**config.mk**
```make
export PLATFORM = asap7
export DESIGN_NAME = gf2m_divider
export DESIGN_NICKNAME = d
export VERILOG_FILES = /design/src/rtl/gf2m_pkg.sv /design/src/rtl/gf2m_divider_halve.sv /design/src/rtl/gf2m_divider.sv
export SDC_FILE = /design/constraint.sdc
export NUM_CORES = 1
export LEC_CHECK = 0
export ABC_AREA = 1
export BUFFER_PORTS_ARGS = -buffer_cell BUFx2_ASAP7_75t_R
export CAP_MARGIN = 20
export CELL_PAD_IN_SITES_DETAIL_PLACEMENT = 0
export CELL_PAD_IN_SITES_GLOBAL_PLACEMENT = 1
export CORE_MARGIN = 1
export CORE_UTILIZATION = 25
export CORNER = WC
export CTS_BUF_LIST = BUFx4_ASAP7_75t_R BUFx8_ASAP7_75t_R
export DETAILED_ROUTE_END_ITERATION = 8
export PLACE_DENSITY = 0.45
export SLEW_MARGIN = 20
export SYNTH_ARGS = -nofsm -noshare
export SYNTH_HDL_FRONTEND = slang
export SYNTH_SLANG_ARGS = --single-unit
```
**constraint.sdc**
```tcl
# times in ps, capacitances in fF
create_clock -name clk -period 970 [get_ports clk]
set_input_delay 242.5 -clock clk [delete_from_list [all_inputs] [get_ports clk]]
set_output_delay 242.5 -clock clk [all_outputs]
set_load 3 [all_outputs]
```
**src/rtl/gf2m_pkg.sv**
```systemverilog
// Field constants and FSM encoding for the GF(2^m) multiplier/divider pair.
// Bit i of every polynomial vector is the coefficient of x^i.
package gf2m_pkg;

  localparam int unsigned M  = 16;
  localparam int unsigned K2 = 5;
  localparam int unsigned K1 = 3;
  localparam int unsigned K0 = 2;

  // f(x) = x^16 + x^5 + x^3 + x^2 + 1
  localparam logic [M:0] F_POLY = 17'h1002D;

  typedef enum logic [1:0] {
    S_IDLE,
    S_RUN,
    S_DONE
  } state_t;

endpackage

```
**src/rtl/gf2m_divider_halve.sv**
```systemverilog
// Combinational g * x^-1 mod f(x), where f = x^m + x^k2 + x^k1 + x^k0 + 1.
module gf2m_halve #(
  parameter int unsigned M  = 16,
  parameter int unsigned K2 = 5,
  parameter int unsigned K1 = 3,
  parameter int unsigned K0 = 2
) (
  input  logic [M-1:0] i_g,
  output logic [M-1:0] o_g
);

  // Odd g: (g ^ f) >> 1 sets the top bit and flips the shifted middle terms.
  always_comb begin
    o_g = i_g >> 1;
    if (i_g[0]) begin
      o_g[M-1]  = 1'b1;
      o_g[K2-1] = ~o_g[K2-1];
      o_g[K1-1] = ~o_g[K1-1];
      o_g[K0-1] = ~o_g[K0-1];
    end
  end

endmodule

```
**src/rtl/gf2m_divider.sv**
```systemverilog
// Multi-cycle GF(2^m) divider C = A * B^-1 mod f using the binary extended
// Euclidean algorithm, one reduction step per cycle, valid/ready on both sides.
module gf2m_divider
  import gf2m_pkg::*;
#(
  parameter int unsigned m  = M,
  parameter int unsigned k2 = K2,
  parameter int unsigned k1 = K1,
  parameter int unsigned k0 = K0
) (
  input  logic         clk,
  input  logic         rst_n,
  input  logic         in_valid,
  output logic         in_ready,
  input  logic [0:m-1] A_in,
  input  logic [0:m-1] B_in,
  output logic         out_valid,
  input  logic         out_ready,
  output logic [0:m-1] C_out,
  output logic         div_by_zero
);

  localparam logic [m:0] ONE_V = {{m{1'b0}}, 1'b1};
  localparam logic [m:0] F     = (ONE_V << m) | (ONE_V << k2) | (ONE_V << k1)
                               | (ONE_V << k0) | ONE_V;
  localparam logic [m-1:0] ONE_U = {{(m-1){1'b0}}, 1'b1};

  state_t       r_state, r_state_nxt;
  logic [m-1:0] r_u, r_u_nxt;
  logic [m:0]   r_v, r_v_nxt;
  logic [m-1:0] r_g1, r_g1_nxt;
  logic [m-1:0] r_g2, r_g2_nxt;
  logic [m-1:0] r_c, r_c_nxt;
  logic         r_dz, r_dz_nxt;

  logic [m-1:0] w_a, w_b;
  logic [m-1:0] w_g1_half, w_g2_half;

  // Port vectors are [0:m-1]; index i is the x^i coefficient on both sides.
  always_comb begin
    w_a = '0;
    w_b = '0;
    C_out = '0;
    for (int unsigned i = 0; i < m; i++) begin
      w_a[i]   = A_in[i];
      w_b[i]   = B_in[i];
      C_out[i] = r_c[i];
    end
  end

  gf2m_halve #(.M(m), .K2(k2), .K1(k1), .K0(k0)) u_halve_g1 (
    .i_g (r_g1),
    .o_g (w_g1_half)
  );

  gf2m_halve #(.M(m), .K2(k2), .K1(k1), .K0(k0)) u_halve_g2 (
    .i_g (r_g2),
    .o_g (w_g2_half)
  );

  assign in_ready    = (r_state == S_IDLE);
  assign out_valid   = (r_state == S_DONE);
  assign div_by_zero = r_dz;

  always_comb begin
    r_state_nxt = r_state;
    r_u_nxt     = r_u;
    r_v_nxt     = r_v;
    r_g1_nxt    = r_g1;
    r_g2_nxt    = r_g2;
    r_c_nxt     = r_c;
    r_dz_nxt    = r_dz;
    case (r_state)
      S_IDLE: begin
        if (in_valid) begin
          if (w_b == '0) begin
            r_c_nxt     = '0;
            r_dz_nxt    = 1'b1;
            r_state_nxt = S_DONE;
          end else begin
            r_u_nxt     = w_b;
            r_v_nxt     = F;
            r_g1_nxt    = w_a;
            r_g2_nxt    = '0;
            r_state_nxt = S_RUN;
          end
        end
      end
      S_RUN: begin
        // Integer compare stands in for degree compare; on equal degrees
        // either reduction keeps the invariants.
        if (r_u == ONE_U) begin
          r_c_nxt     = r_g1;
          r_state_nxt = S_DONE;
        end else if (r_v == ONE_V) begin
          r_c_nxt     = r_g2;
          r_state_nxt = S_DONE;
        end else if (!r_u[0]) begin
          r_u_nxt  = r_u >> 1;
          r_g1_nxt = w_g1_half;
        end else if (!r_v[0]) begin
          r_v_nxt  = r_v >> 1;
          r_g2_nxt = w_g2_half;
        end else if ({1'b0, r_u} > r_v) begin
          r_u_nxt  = r_u ^ r_v[m-1:0];
          r_g1_nxt = r_g1 ^ r_g2;
        end else begin
          r_v_nxt  = r_v ^ {1'b0, r_u};
          r_g2_nxt = r_g2 ^ r_g1;
        end
      end
      S_DONE: begin
        if (out_ready) begin
          r_dz_nxt    = 1'b0;
          r_state_nxt = S_IDLE;
        end
      end
      default: r_state_nxt = S_IDLE;
    endcase
  end

  always_ff @(posedge clk or negedge rst_n) begin
    if (!rst_n) begin
      r_state <= S_IDLE;
      r_u     <= '0;
      r_v     <= '0;
      r_g1    <= '0;
      r_g2    <= '0;
      r_c     <= '0;
      r_dz    <= 1'b0;
    end else begin
      r_state <= r_state_nxt;
      r_u     <= r_u_nxt;
      r_v     <= r_v_nxt;
      r_g1    <= r_g1_nxt;
      r_g2    <= r_g2_nxt;
      r_c     <= r_c_nxt;
      r_dz    <= r_dz_nxt;
    end
  end

endmodule

```
Word level (Yosys, flattened, before mapping)
Index checks and enable logic that the tools add are counted.
{"block": "word_totals", "ram_bits": 0, "word_cells": 98, "latchBits": 0, "output_inout_bits": 19, "mem_bits_ro": 0, "inputBits": 36, "n_memories": 0, "ff_bits": 84}
{"block": "op_classes", "magnitude_cmp": 1, "eq_ne": 15, "bitwise": 9, "n_shift": 0, "n_div": 0, "addsub": 0, "n_reduce_logical": 11, "mux": 53, "multipliers": 0}
{"operator": "two-way mux 16 bit", "count": 25}
{"operator": "case mux 16 bit (2 select lines)", "count": 4}
{"operator": "two-way mux 17 bit", "count": 7}
{"operator": "case mux 17 bit (2 select lines)", "count": 1}
{"operator": "XOR 16 bit", "count": 2}
{"operator": "equality test 17 x 1 -> 1 bit, second input constant", "count": 1}
{"operator": "> comparator 16 x 17 -> 1 bit", "count": 1}
{"operator": "XOR 17 x 16 -> 17 bit", "count": 1}
{"operator": "equality test 16 x 1 -> 1 bit, second input constant", "count": 1}
{"operator": "logical NOT 16 bit", "count": 1}
{"operator": "two-way mux 2 bit", "count": 7}
{"operator": "AND reduction 7 bit", "count": 2}
{"operator": "inequality test 3 bit, second input constant", "count": 4}
{"operator": "inequality test 2 bit, second input constant", "count": 5}
{"operator": "AND reduction 4 bit", "count": 2}
{"operator": "two-way mux 1 bit", "count": 7}
{"operator": "inverter 1 bit", "count": 6}
{"operator": "case mux 2 bit (3 select lines)", "count": 1}
{"operator": "AND reduction 6 bit", "count": 1}
{"operator": "AND reduction 5 bit", "count": 1}
{"operator": "inequality test 2 x 1 -> 1 bit, second input constant", "count": 2}
{"operator": "nonzero test 2 bit", "count": 2}
{"operator": "AND reduction 3 bit", "count": 1}
{"operator": "equality test 2 x 1 -> 1 bit, second input constant", "count": 1}
{"operator": "3 further kinds", "count": 3}

Longest topological paths before layout
Gate-level depths: netlist (run 1).
{"block": "depth", "ltp_word": 7, "ltp_mapped": 12, "ltp_nobuf": 11}

Hierarchy
A second synthesis (run 1) with hierarchy kept.
{"block": "unflattened", "hier_cells": 806, "hier_area_um2": 102.468}
{"mod": "gf2m_divider", "seq_area_each_um2": 31.843, "instances": 1, "area_per_inst_um2": 99.523, "cells_per_inst": 774}
{"mod": "gf2m_halve", "seq_area_each_um2": 0.000, "instances": 2, "area_per_inst_um2": 1.473, "cells_per_inst": 16}

Worst setup path after synthesis (run 1)
OpenSTA, ideal clock, no wires.
{"block": "synth_timing", "path_kind": "input -> register", "from": "input port B_in[2] (netlist name)", "to": "register r_v[10]", "path_buffers": 1, "cell_stages": 10, "t_required_ps": 932.6, "arrival_ps": 555.9, "slack_ps": 376.7, "path_cell_list": "NOR2x1 > AND4x1 > AND2x2 > AOI21x1 > NAND2x2 > NOR2x2 > OAI21x1 > BUFx12f > NAND2x1 > OAI21x1"}
{"block": "synth_between", "elab_chain_cells": 3}
{"element": "from (decl)", "line": "gf2m_divider.sv:16", "rtl": "input logic [0:m-1] B_in,"}
{"element": "logical NOT 16 bit", "line": "gf2m_divider.sv:76", "rtl": "if (w_b == '0) begin"}
{"element": "inequality test 2 bit (no line)"}
{"element": "AND reduction 7 bit (no line)"}
{"element": "to (signal assigned)", "line": "gf2m_divider.sv:134", "rtl": "r_v <= r_v_nxt;"}
{"element": "to (decl)", "line": "gf2m_divider.sv:30", "rtl": "logic [m:0] r_v, r_v_nxt;"}
No other way between the ends.
A chain may end at the register's enable or synchronous reset.

Final worst setup path (run 1)
{"block": "layout_timing", "from": "register r_u[0]", "to": "register r_v[9]"}
{"block": "layout_between", "elab_chain_cells": 3, "elab_cells_between_ends": 6, "classes_between": "order compare: 1; eq/ne: 4; reduce/logical: 1"}
{"element": "from (decl)", "line": "gf2m_divider.sv:29", "rtl": "logic [m-1:0] r_u, r_u_nxt;"}
{"element": "from (signal assigned)", "line": "gf2m_divider.sv:133", "rtl": "r_u <= r_u_nxt;"}
{"element": "> comparator 16 x 17 -> 1 bit / equality test 16 x 1 -> 1 bit (equally long branches)", "line": "gf2m_divider.sv:104, gf2m_divider.sv:92"}
{"element": "inequality test 3 bit (no line) / inequality test 2 bit (equally long branches)"}
{"element": "AND reduction 7 bit (no line) (*)"}
Every way passes the cells marked *; elsewhere a longest branch is shown, timed or not.

==> run metrics, run 1 <==
WL M4 ~100 µm; Syn Inst Count 773; post-synthesis sequential area ratio around a third; #FFs+latches synth 84; clk root buf BUFx4; top-area cell type share of the netlist area 32.0%; Final Hold Fails 0; Final #Nets 928; synthesis warning total 1; hold crit path type flop to flop; final slew viol count 0; crit start category flop; clk sink count 84; setup TNS 0 ps; top area cells in the synthesized netlist DFFASRHQNx1 (32%), OAI21x1 (13%), NOR2x1 (8.2%); drt pass-1 iters 3; # diodes 0; synthesized area between 90 and 100 µm²; CP Capture Type flop; Commonest cells post-synth OAI21x1 (110), INVx1 (101), NOR2x1 (93); Die Ht roughly 22 µm; PwrDens around 6400 nW/µm²; largest net degree at the start of global routing 52; first-pass GRT wire length ~4000 µm; hold slack 93.6 ps; final clock skew 8.30 ps; Peak VDD IR 1.66 mV; Fmax 1.39 GHz; Netlist cell types 34; Post-Route WL 2650 µm; Leak slightly above 1000 nW; M2 WL between 1000 and 1500 µm; total CTS buffers 9; Max-slew headroom ~28%; Core ar. 392 µm²; Routed Antenna Nets 0; # setup viols final 0; GRT overflow 0; DRC viols 0; actual slew at the worst max-slew pin around 230 ps; share of layout cells above drive strength 1 about 22%; Worst Path Max Fanout 18; drt wl/cell 2.54 µm; most area-hungry cell type in the Yosys netlist DFFASRHQNx1; Layout area overhead 11.1%; HPWL after DPL ~1900 µm; Synth Flop Type DFFASRHQNx1; clk buf depth 2; FILL cells ~2000; minimum clock period about 720 ps; RSZ-0062 raised after global routing false; Overall Power 0.709 mW; CTS-repair resized insts 0; FP Rows between 70 and 80; vias in the first global route ~6600; CP arrival slightly below 800 ps; final period utilization between 70 and 80%; Detailed Route Iter0 Violations ~110; die footprint about 480 µm²; Clock transition at path regs 46 ps; CTS tree built; H-tree depth 3; Vias per Instance between 6 and 7; status finished clean; synthesized area per cell 0.129 µm²; post-CTS setup buffers 0; initial core utilization roughly a quarter; global placer's final weighted congestion ~0.53; M3 Wirelength around 1300 µm; via count between 6000 and 7000; boundary pin count 55; cts hold-fix bufs 0; count leader, synth OAI21x1; critical path required time approximately 1000 ps; Max Cap Viol 0; ys async rst share between 90% and 100%; Port Buffers between 50 and 60; Crit Path Category flop to flop; Die Wd 21.9 µm; Clock Latency Late Sink 103 ps; total track usage 6.86%
==> path summary, 6_finish.rpt <==
| check | to | depth (start not counted) | startpoint | slack [ps] |
|---|---|---|---|---|
| worst max-delay path | r_v[9] | 8 | r_u[0] | 251 |
| worst min-delay path | r_g2[1] | 1 | r_g2[1] | 94 |
| worst max register to register | r_v[9] | 8 | r_u[0] | 251 |
| worst min register to register | r_g2[1] | 1 | r_g2[1] | 94 |
| max in group asynchronous | r_g2[11] | 2 | rst_n | 591 |
| min in group asynchronous | r_u[10] | 1 | rst_n | 172 |
==> power breakdown <==
part,total (mW),switching (mW),internal (mW),leakage (nW)
clock network,0.0507,0.0344,0.0163,24.9
logic,0.501,0.308,0.192,826
registers,0.158,0.0398,0.118,177
==> worst max-delay path, stage by stage, from the launching register on <==
cell         delay, ps
DFFASRHQNx1        113
BUFx2               92
AND3x1             124
BUFx2               93
NOR2x2              40
OAI21x1             54
BUFx2              110
NAND2x1             33
OAI21x1             16
==> final cells by class <==
cell class	instances	area, µm²	area share [%]
clock buffer	9	0.919	0.832
clock inverter	6	0.802	0.726
inverter	105	4.72	4.28
multi-input combinational	535	58.5	53.0
sequential	84	31.8	28.8
tap	146	4.26	3.86
tie	84	3.67	3.33
timing repair buffer	73	5.69	5.15
==> cell usage in the layout, fill, tap and decap left out, types with 6 or more instances in the layout <==
cell         instances
AOI21x1             36
XNOR2x1              6
DFFASRHQNx1         84
OAI21x1            110
AOI22x1             10
XOR2x2              28
XNOR2x2              8
AND3x1              11
AO22x1               7
OA21x2              28
NOR2x1              93
INVx1              100
AND4x1               8
AOI221x1            16
TIEHIx1             84
BUFx4               10
NAND2x1             68
AO21x1              51
BUFx2               63
AND2x2              37
==> metal layers <==
metal,track usage (%),part of all wire (%),up-vias
M7,0,0,-
M6,0,0,0
M5,1.28,1.6,0
M4,1.57,3.8,41
M3,13.6,48,169
M2,16.8,46,4013
M1,-,-,2663
==> cells by family after synthesis <==
family	count (synthesis)	synth area share [%]
compound gates	262	30.7
xor+xnor	42	6.87
buf+inv	153	9.02
flops	84	32.0
other cells	1	0.0440
simple gates	231	21.3
==> sequential cells by signal, indices dropped and copies added (netlist names) <==
| register | cells |
|---|---|
| r_v | 17 |
| r_g2 | 16 |
| r_g1 | 16 |
| r_c | 16 |
| r_state | 2 |
| r_u | 16 |
| div_by_zero | 1 |
==> stage by stage <==
stage               cells  instance area [µm²]  utilization, %  setup slack, ps
floorplan             856                  103               -              377
global placement     1025                  108            27.7              210
detailed placement   1025                  108            27.7              200
CTS                  1040                  110            28.1              251
global route         1042                  110            28.2              227
finish               1042                  110            28.2              251
Power figures use the tool's default switching activity.
==> run 2, diff against run 1 <==
--- a/config.mk
+++ b/config.mk
@@ -5,7 +5,7 @@
 export SDC_FILE = /design/constraint.sdc
 export NUM_CORES = 1
 export LEC_CHECK = 0
-export ABC_AREA = 1
+export ABC_AREA = 0
 export BUFFER_PORTS_ARGS = -buffer_cell BUFx2_ASAP7_75t_R
 export CAP_MARGIN = 20
 export CELL_PAD_IN_SITES_DETAIL_PLACEMENT = 0
==> constraint.sdc (replaced) <==
# times in ps, capacitances in fF
create_clock -name clk -period 697 [get_ports clk]
set_input_delay 174.25 -clock clk [delete_from_list [all_inputs] [get_ports clk]]
set_output_delay 174.25 -clock clk [all_outputs]
set_load 3 [all_outputs]
==> run metrics, run 2 <==
Max Cap Viol 0 (unchanged); # diodes 0 (unchanged); minimum clock period 671 ps (was 719 ps); clk buf depth 2 (unchanged); Port Buffers 54 (unchanged); die footprint 460 µm² (was 481 µm²); #FFs+latches synth 84 (unchanged); most area-hungry cell type in the Yosys netlist DFFASRHQNx1 (unchanged); CTS tree built (unchanged); max reg flops 17 (unchanged); Clock transition at path regs 43 ps (was 46 ps); Post-Route WL 2780 µm (was 2650 µm); Final #Nets 866 (was 928); final clock skew 10.7 ps (was 8.30 ps); Final Hold Fails 0 (unchanged); DRC viols 0 (unchanged); # setup viols final 0 (unchanged); clk root buf BUFx4 (unchanged); ys async rst share 100% (unchanged); Synth Flop Type DFFASRHQNx1 (unchanged); Netlist cell types 45 (was 34); Die Ht 21.5 µm (was 21.9 µm); Commonest cells post-synth DFFASRHQNx1 (84), INVx1 (70), AO21x1 (66) (was OAI21x1 (110), INVx1 (101), NOR2x1 (93)); actual slew at the worst max-slew pin 210 ps (was 231 ps); post-CTS setup buffers 0 (unchanged); total track usage 7.30% (was 6.86%); Routed Antenna Nets 0 (unchanged); first-pass GRT wire length 4070 µm (was 3990 µm); top-area cell type share of the netlist area 33.6% (was 32.0%); Vias per Instance 7.60 (was 6.61); status finished clean (unchanged); commonest cells after routing, fill and taps aside DFFASRHQNx1 (84), TIEHIx1 (84), BUFx2 (81), INVx1 (70), AO21x1 (66) (was OAI21x1 (110), INVx1 (100), NOR2x1 (93), DFFASRHQNx1 (84), TIEHIx1 (84)); via count 7424 (was 6886); Max-slew headroom 34.3% (was 27.8%); largest net degree at the start of global routing 67 (was 52); share of layout cells above drive strength 1 40.1% (was 22.4%); Worst Path Max Fanout 14 (was 18); synthesized area per cell 0.135 µm² (was 0.129 µm²); CP arrival 745 ps (was 792 ps); global placer's final weighted congestion 0.568 (was 0.528); CP bufs+invs 1 (was 3); CP peak stage delay 128 ps (was 124 ps); Die Wd 21.5 µm (was 21.9 µm); most flop-heavy register r_v (unchanged); cts hold-fix bufs 0 (unchanged); critical path required time 770 ps (was 1043 ps); Syn Inst Count 703 (was 773); synthesis warning total 1 (unchanged); clk sink count 84 (unchanged); HPWL after DPL 1830 µm (was 1870 µm); vias in the first global route 6710 (was 6612); Layout area overhead 13.4% (was 11.1%); Crit Path Category flop to flop (unchanged); post-synthesis sequential area ratio 33.6% (was 32.0%); Detailed Route Iter0 Violations 189 (was 113); synthesized area 94.6 µm² (was 99.4 µm²); initial core utilization 25.5% (was 25.4%); drt wl/cell 2.84 µm (was 2.54 µm); CP delay by family, top simple AND/OR/NAND/NOR gates (was buffers and inverters); drt pass-1 iters 4 (was 3); crit start category flop (unchanged); FILL cells 1743 (was 1986); CTS-repair resized insts 0 (unchanged); CP Cell Sequence XNOR2x2 > AND4x1 > AND4x1 > OA33x2 > BUFx2 > AND3x1 > AO221x1 > OA21x2 (was BUFx2 > AND3x1 > BUFx2 > NOR2x2 > OAI21x1 > BUFx2 > NAND2x1 > OAI21x1); boundary pin count 55 (unchanged); GRT overflow 0 (unchanged); Clock Latency Late Sink 105 ps (was 103 ps); CP Capture Type flop (unchanged); hold crit path type input port to async pin (was flop to flop); final slew viol count 0 (unchanged); final period utilization 96.3% (was 74.2%); FP Rows 71 (was 73); worst-path cell with the longest stage delay DFFASRHQNx1 (was AND3x1); count leader, synth DFFASRHQNx1 (was OAI21x1); top area cells in the synthesized netlist DFFASRHQNx1 (34%), OA21x2 (6.1%), AO21x1 (6.1%) (was DFFASRHQNx1 (32%), OAI21x1 (13%), NOR2x1 (8.2%)); Fmax 1.49 GHz (was 1.39 GHz); setup TNS 0 ps (unchanged); total CTS buffers 9 (unchanged); Core ar. 372 µm² (was 392 µm²); H-tree depth 3 (unchanged); Worst path most repeated cell AND4x1 (was BUFx2); RSZ-0062 raised after global routing false (unchanged)
[run 2: changes by cell type after synthesis, moves of 20 or more]
cell	before	now
AND4x1	8	29
OAI21x1	110	2
INVx1	101	70
XOR2x2	28	7
BUFx2	28	50
NOR2x1	93	20
OA211x2	0	46
OA21x2	28	57
AOI21x1	36	7
NAND2x1	68	48
[run 2: final cells by class]
type | count | area (µm²) | share of cell area [%]
Clock buffer | 10 | 1.09 | 1.02
Tap cell | 142 | 4.14 | 3.86
Multi-Input combinational cell | 480 | 54.2 | 50.5
Inverter | 72 | 3.19 | 2.98
Timing Repair Buffer | 99 | 8.40 | 7.83
Clock inverter | 6 | 0.773 | 0.720
Tie cell | 84 | 3.67 | 3.42
Sequential cell | 84 | 31.8 | 29.7
[run 2: per-layer routing]
layer,global-route usage [%],vias to the layer above,wire [µm]
M6,0,0,0
M7,0,-,0
M1,-,2686,-
M5,1.37,0,47
M2,16.6,4399,1160
M4,2.21,38,175
M3,15.2,301,1390
[run 2: cells by family after synthesis]
kind of cell               Yosys count  synth area share, %
AOI/OAI and AO/OA                  263                 34.4
and+or+nand+nor                    194                 18.9
buffers and inverters              138                 9.04
DFF                                 84                 33.6
xor gates and xnor gates            22                 3.82
adders and majority gates            1                0.139
other                                1               0.0462
[run 2: final timing paths]
kind | from | end | slack, ps | depth (start not counted)
min reg2reg | r_g1[1] | r_g1[1] | 102 | 1
min | rst_n | r_u[12] | 67 | 1
max | r_v[13] | r_u[7] | 26 | 8
max reg2reg | r_v[13] | r_u[7] | 26 | 8
max in group asynchronous | rst_n | r_c[3] | 492 | 3
min in group clk | out_ready | r_state[1] | 101 | 3
[run 2: per-stage QoR]
| stage | util (%) | worst slack (ps) | cell area, µm² | hold slack, ps | std cells |
|---|---|---|---|---|---|
| 2_1_floorplan | - | 71.8 | 98.3 | 93.6 | 786 |
| 3_3_place_gp | 28.2 | 22.0 | 105 | 102 | 959 |
| 3_5_place_dp | 28.2 | 25.3 | 105 | 104 | 959 |
| 4_1_cts | 28.7 | 28.1 | 107 | 92.3 | 975 |
| 5_1_grt | 28.9 | 10.5 | 107 | 56.3 | 977 |
| 6_report | 28.9 | 25.8 | 107 | 67.2 | 977 |
Power of run 2 is not shown: default switching activity piles up to over one toggle a cycle in this logic, so the estimate is an artifact.
==> run 3, diff against run 2 <==
==> constraint.sdc (replaced) <==
# times in ps, capacitances in fF
create_clock -name clk -period 697 [get_ports clk]
set_input_delay 34.85 -clock clk [delete_from_list [all_inputs] [get_ports clk]]
set_output_delay 34.85 -clock clk [all_outputs]
set_load 3 [all_outputs]
==> run metrics, run 3 (same netlist as run 2, synthesis figures left out) <==
RSZ-0062 raised after global routing false (unchanged); Fmax 1.48 GHz (was 1.49 GHz); drt pass-1 iters 4 (unchanged); vias in the first global route 6982 (was 6710); Core ar. 372 µm² (unchanged); Max Cap Viol 0 (unchanged); M3 Usage GRT 15.5% (was 15.2%); Routed Antenna Nets 0 (unchanged); CP bufs+invs 1 (unchanged); GRT Max-Usage Layer M2 (unchanged); clk buf depth 2 (unchanged); Die Ht 21.5 µm (unchanged); M2 usage 17.0% (was 16.6%); # setup viols final 0 (unchanged); Vias per Instance 7.45 (was 7.60); Final #Nets 901 (was 866); commonest non-fill, non-tap cell in the layout BUFx2; minimum clock period 675 ps (was 671 ps); Final Hold Fails 0 (unchanged); Port Buffers 54 (unchanged); CP arrival 747 ps (was 745 ps); clk sink count 84 (unchanged); worst slack, placed 35.6 ps (was 25.3 ps); WHS Path Cells 5; most flop-heavy register r_v (unchanged); CTS tree built (unchanged); HPWL after DPL 1830 µm (about the same); FILL cells 1839 (was 1743); stages on the worst setup path 8 (unchanged); first-pass GRT wire length 4110 µm (was 4070 µm); global placer's final weighted congestion 0.562 (was 0.568); Crit Path Category flop to flop (unchanged); final period utilization 96.8% (was 96.3%); CP Capture Type flop (unchanged); clk root buf BUFx4 (unchanged); actual slew at the worst max-slew pin 228 ps (was 210 ps); R2R depth 8 (unchanged); total CTS buffers 9 (unchanged); Clock Latency Late Sink 102 ps (was 105 ps); Post-Route WL 2770 µm (was 2780 µm); share of layout cells above drive strength 1 42.5% (was 40.1%); drt wl/cell 2.74 µm (was 2.84 µm); M4 Use GR 1.68% (was 2.21%); FP Rows 71 (unchanged); Multi-input gate area 54.2 µm² (unchanged); hold crit path type input port to flop (was input port to async pin); Clock transition at path regs 42 ps (was 43 ps); CP Cell Sequence XNOR2x2 > AND4x1 > OA21x2 > OR4x1 > BUFx2 > AND3x1 > AO221x1 > OA21x2 (was XNOR2x2 > AND4x1 > AND4x1 > OA33x2 > BUFx2 > AND3x1 > AO221x1 > OA21x2); # diodes 0 (unchanged); critical path required time 770 ps (about the same); H-tree depth 3 (unchanged); final clock skew 7.63 ps (was 10.7 ps); worst-path cell with the longest stage delay DFFASRHQNx1 (unchanged); status finished clean (unchanged); Worst Setup Slack, final 22.3 ps (was 25.8 ps); Layout area overhead 15.3% (was 13.4%); max reg flops 17 (unchanged); die footprint 460 µm² (unchanged); commonest cells after routing, fill and taps aside BUFx2 (117), DFFASRHQNx1 (84), TIEHIx1 (84), INVx1 (70), AO21x1 (66) (was DFFASRHQNx1 (84), TIEHIx1 (84), BUFx2 (81), INVx1 (70), AO21x1 (66)); Detailed Route Iter0 Violations 211 (was 189); CP peak stage delay 134 ps (was 128 ps); CTS-repair resized insts 0 (unchanged); total track usage 7.32% (was 7.30%); initial core utilization 25.5% (unchanged); setup TNS 0 ps (unchanged); CP delay by family, top simple AND/OR/NAND/NOR gates (unchanged); Worst Path Max Fanout 14 (unchanged); GRT overflow 0 (unchanged); Worst path most repeated cell OA21x2 (was AND4x1); Seq. cell area 31.8 µm² (unchanged); largest net degree at the start of global routing 67 (unchanged); Die Wd 21.5 µm (unchanged); DRC viols 0 (unchanged); Max-slew headroom 28.7% (was 34.3%); r2r setup slk 22 ps (was 26 ps); final slew viol count 0 (unchanged); Final Core Density 29.4% (was 28.9%); via count 7534 (was 7424); boundary pin count 55 (unchanged); crit start category flop (unchanged)
run 3: changes by cell type in the layout (fill, tap and decap cells not counted), sizes merged:
cell and delta:
BUF +34, CKINVDC -1, INV +1
run 3: layout make-up:
type                       count  area share (%)
clock buffer                   9           0.841
clock inverter                 6           0.454
inverter                      72            2.93
multi-input combinational    480            49.6
sequential                    84            29.2
tap                          142            3.79
tie                           84            3.37
timing repair buffer         134            9.80
run 3: final timing paths:
path,end,from
setup / recovery,r_u[12],r_v[5]
hold / removal,div_by_zero,out_ready
setup reg to reg,r_u[12],r_v[5]
hold reg to reg,r_g1[1],r_g1[1]
max in group asynchronous,r_c[1],rst_n
min in group asynchronous,r_u[10],rst_n
run 3: per-stage QoR:
stage | cells | instance area [µm²] | hold WS (ps)
after CTS | 1006 | 108 | 1.03
after global routing | 1011 | 109 | 1.91
final | 1011 | 109 | 9.18
after global placement | 953 | 104 | 65.8
after detailed placement | 955 | 104 | 64.0
after floorplan | 786 | 98.3 | 6.60
run 3: layer usage:
metal  up-vias  wire length (µm)
M7           -                 0
M6           0                 0
M5           0                38
M4          40               177
M3         329              1400
M2        4411              1150
M1        2754                 -
run 3: worst reg2reg max path: cells and delay by family (launching register included):
kind | cells | stage delay [ps]
xor gates and xnor gates | 1 | 71
DFF | 1 | 134
and+or+nand+nor | 3 | 235
AOI/OAI and AO/OA | 3 | 152
buffers and inverters | 1 | 56
run 3: what timing repair did:
| action | CTS | global route |
|---|---|---|
| hold buffers | 36 | 1 |
| hold endpoints to repair | 58 | 1 |
| setup buffers | 0 | 0 |
Power of run 3 is left out for the same reason.
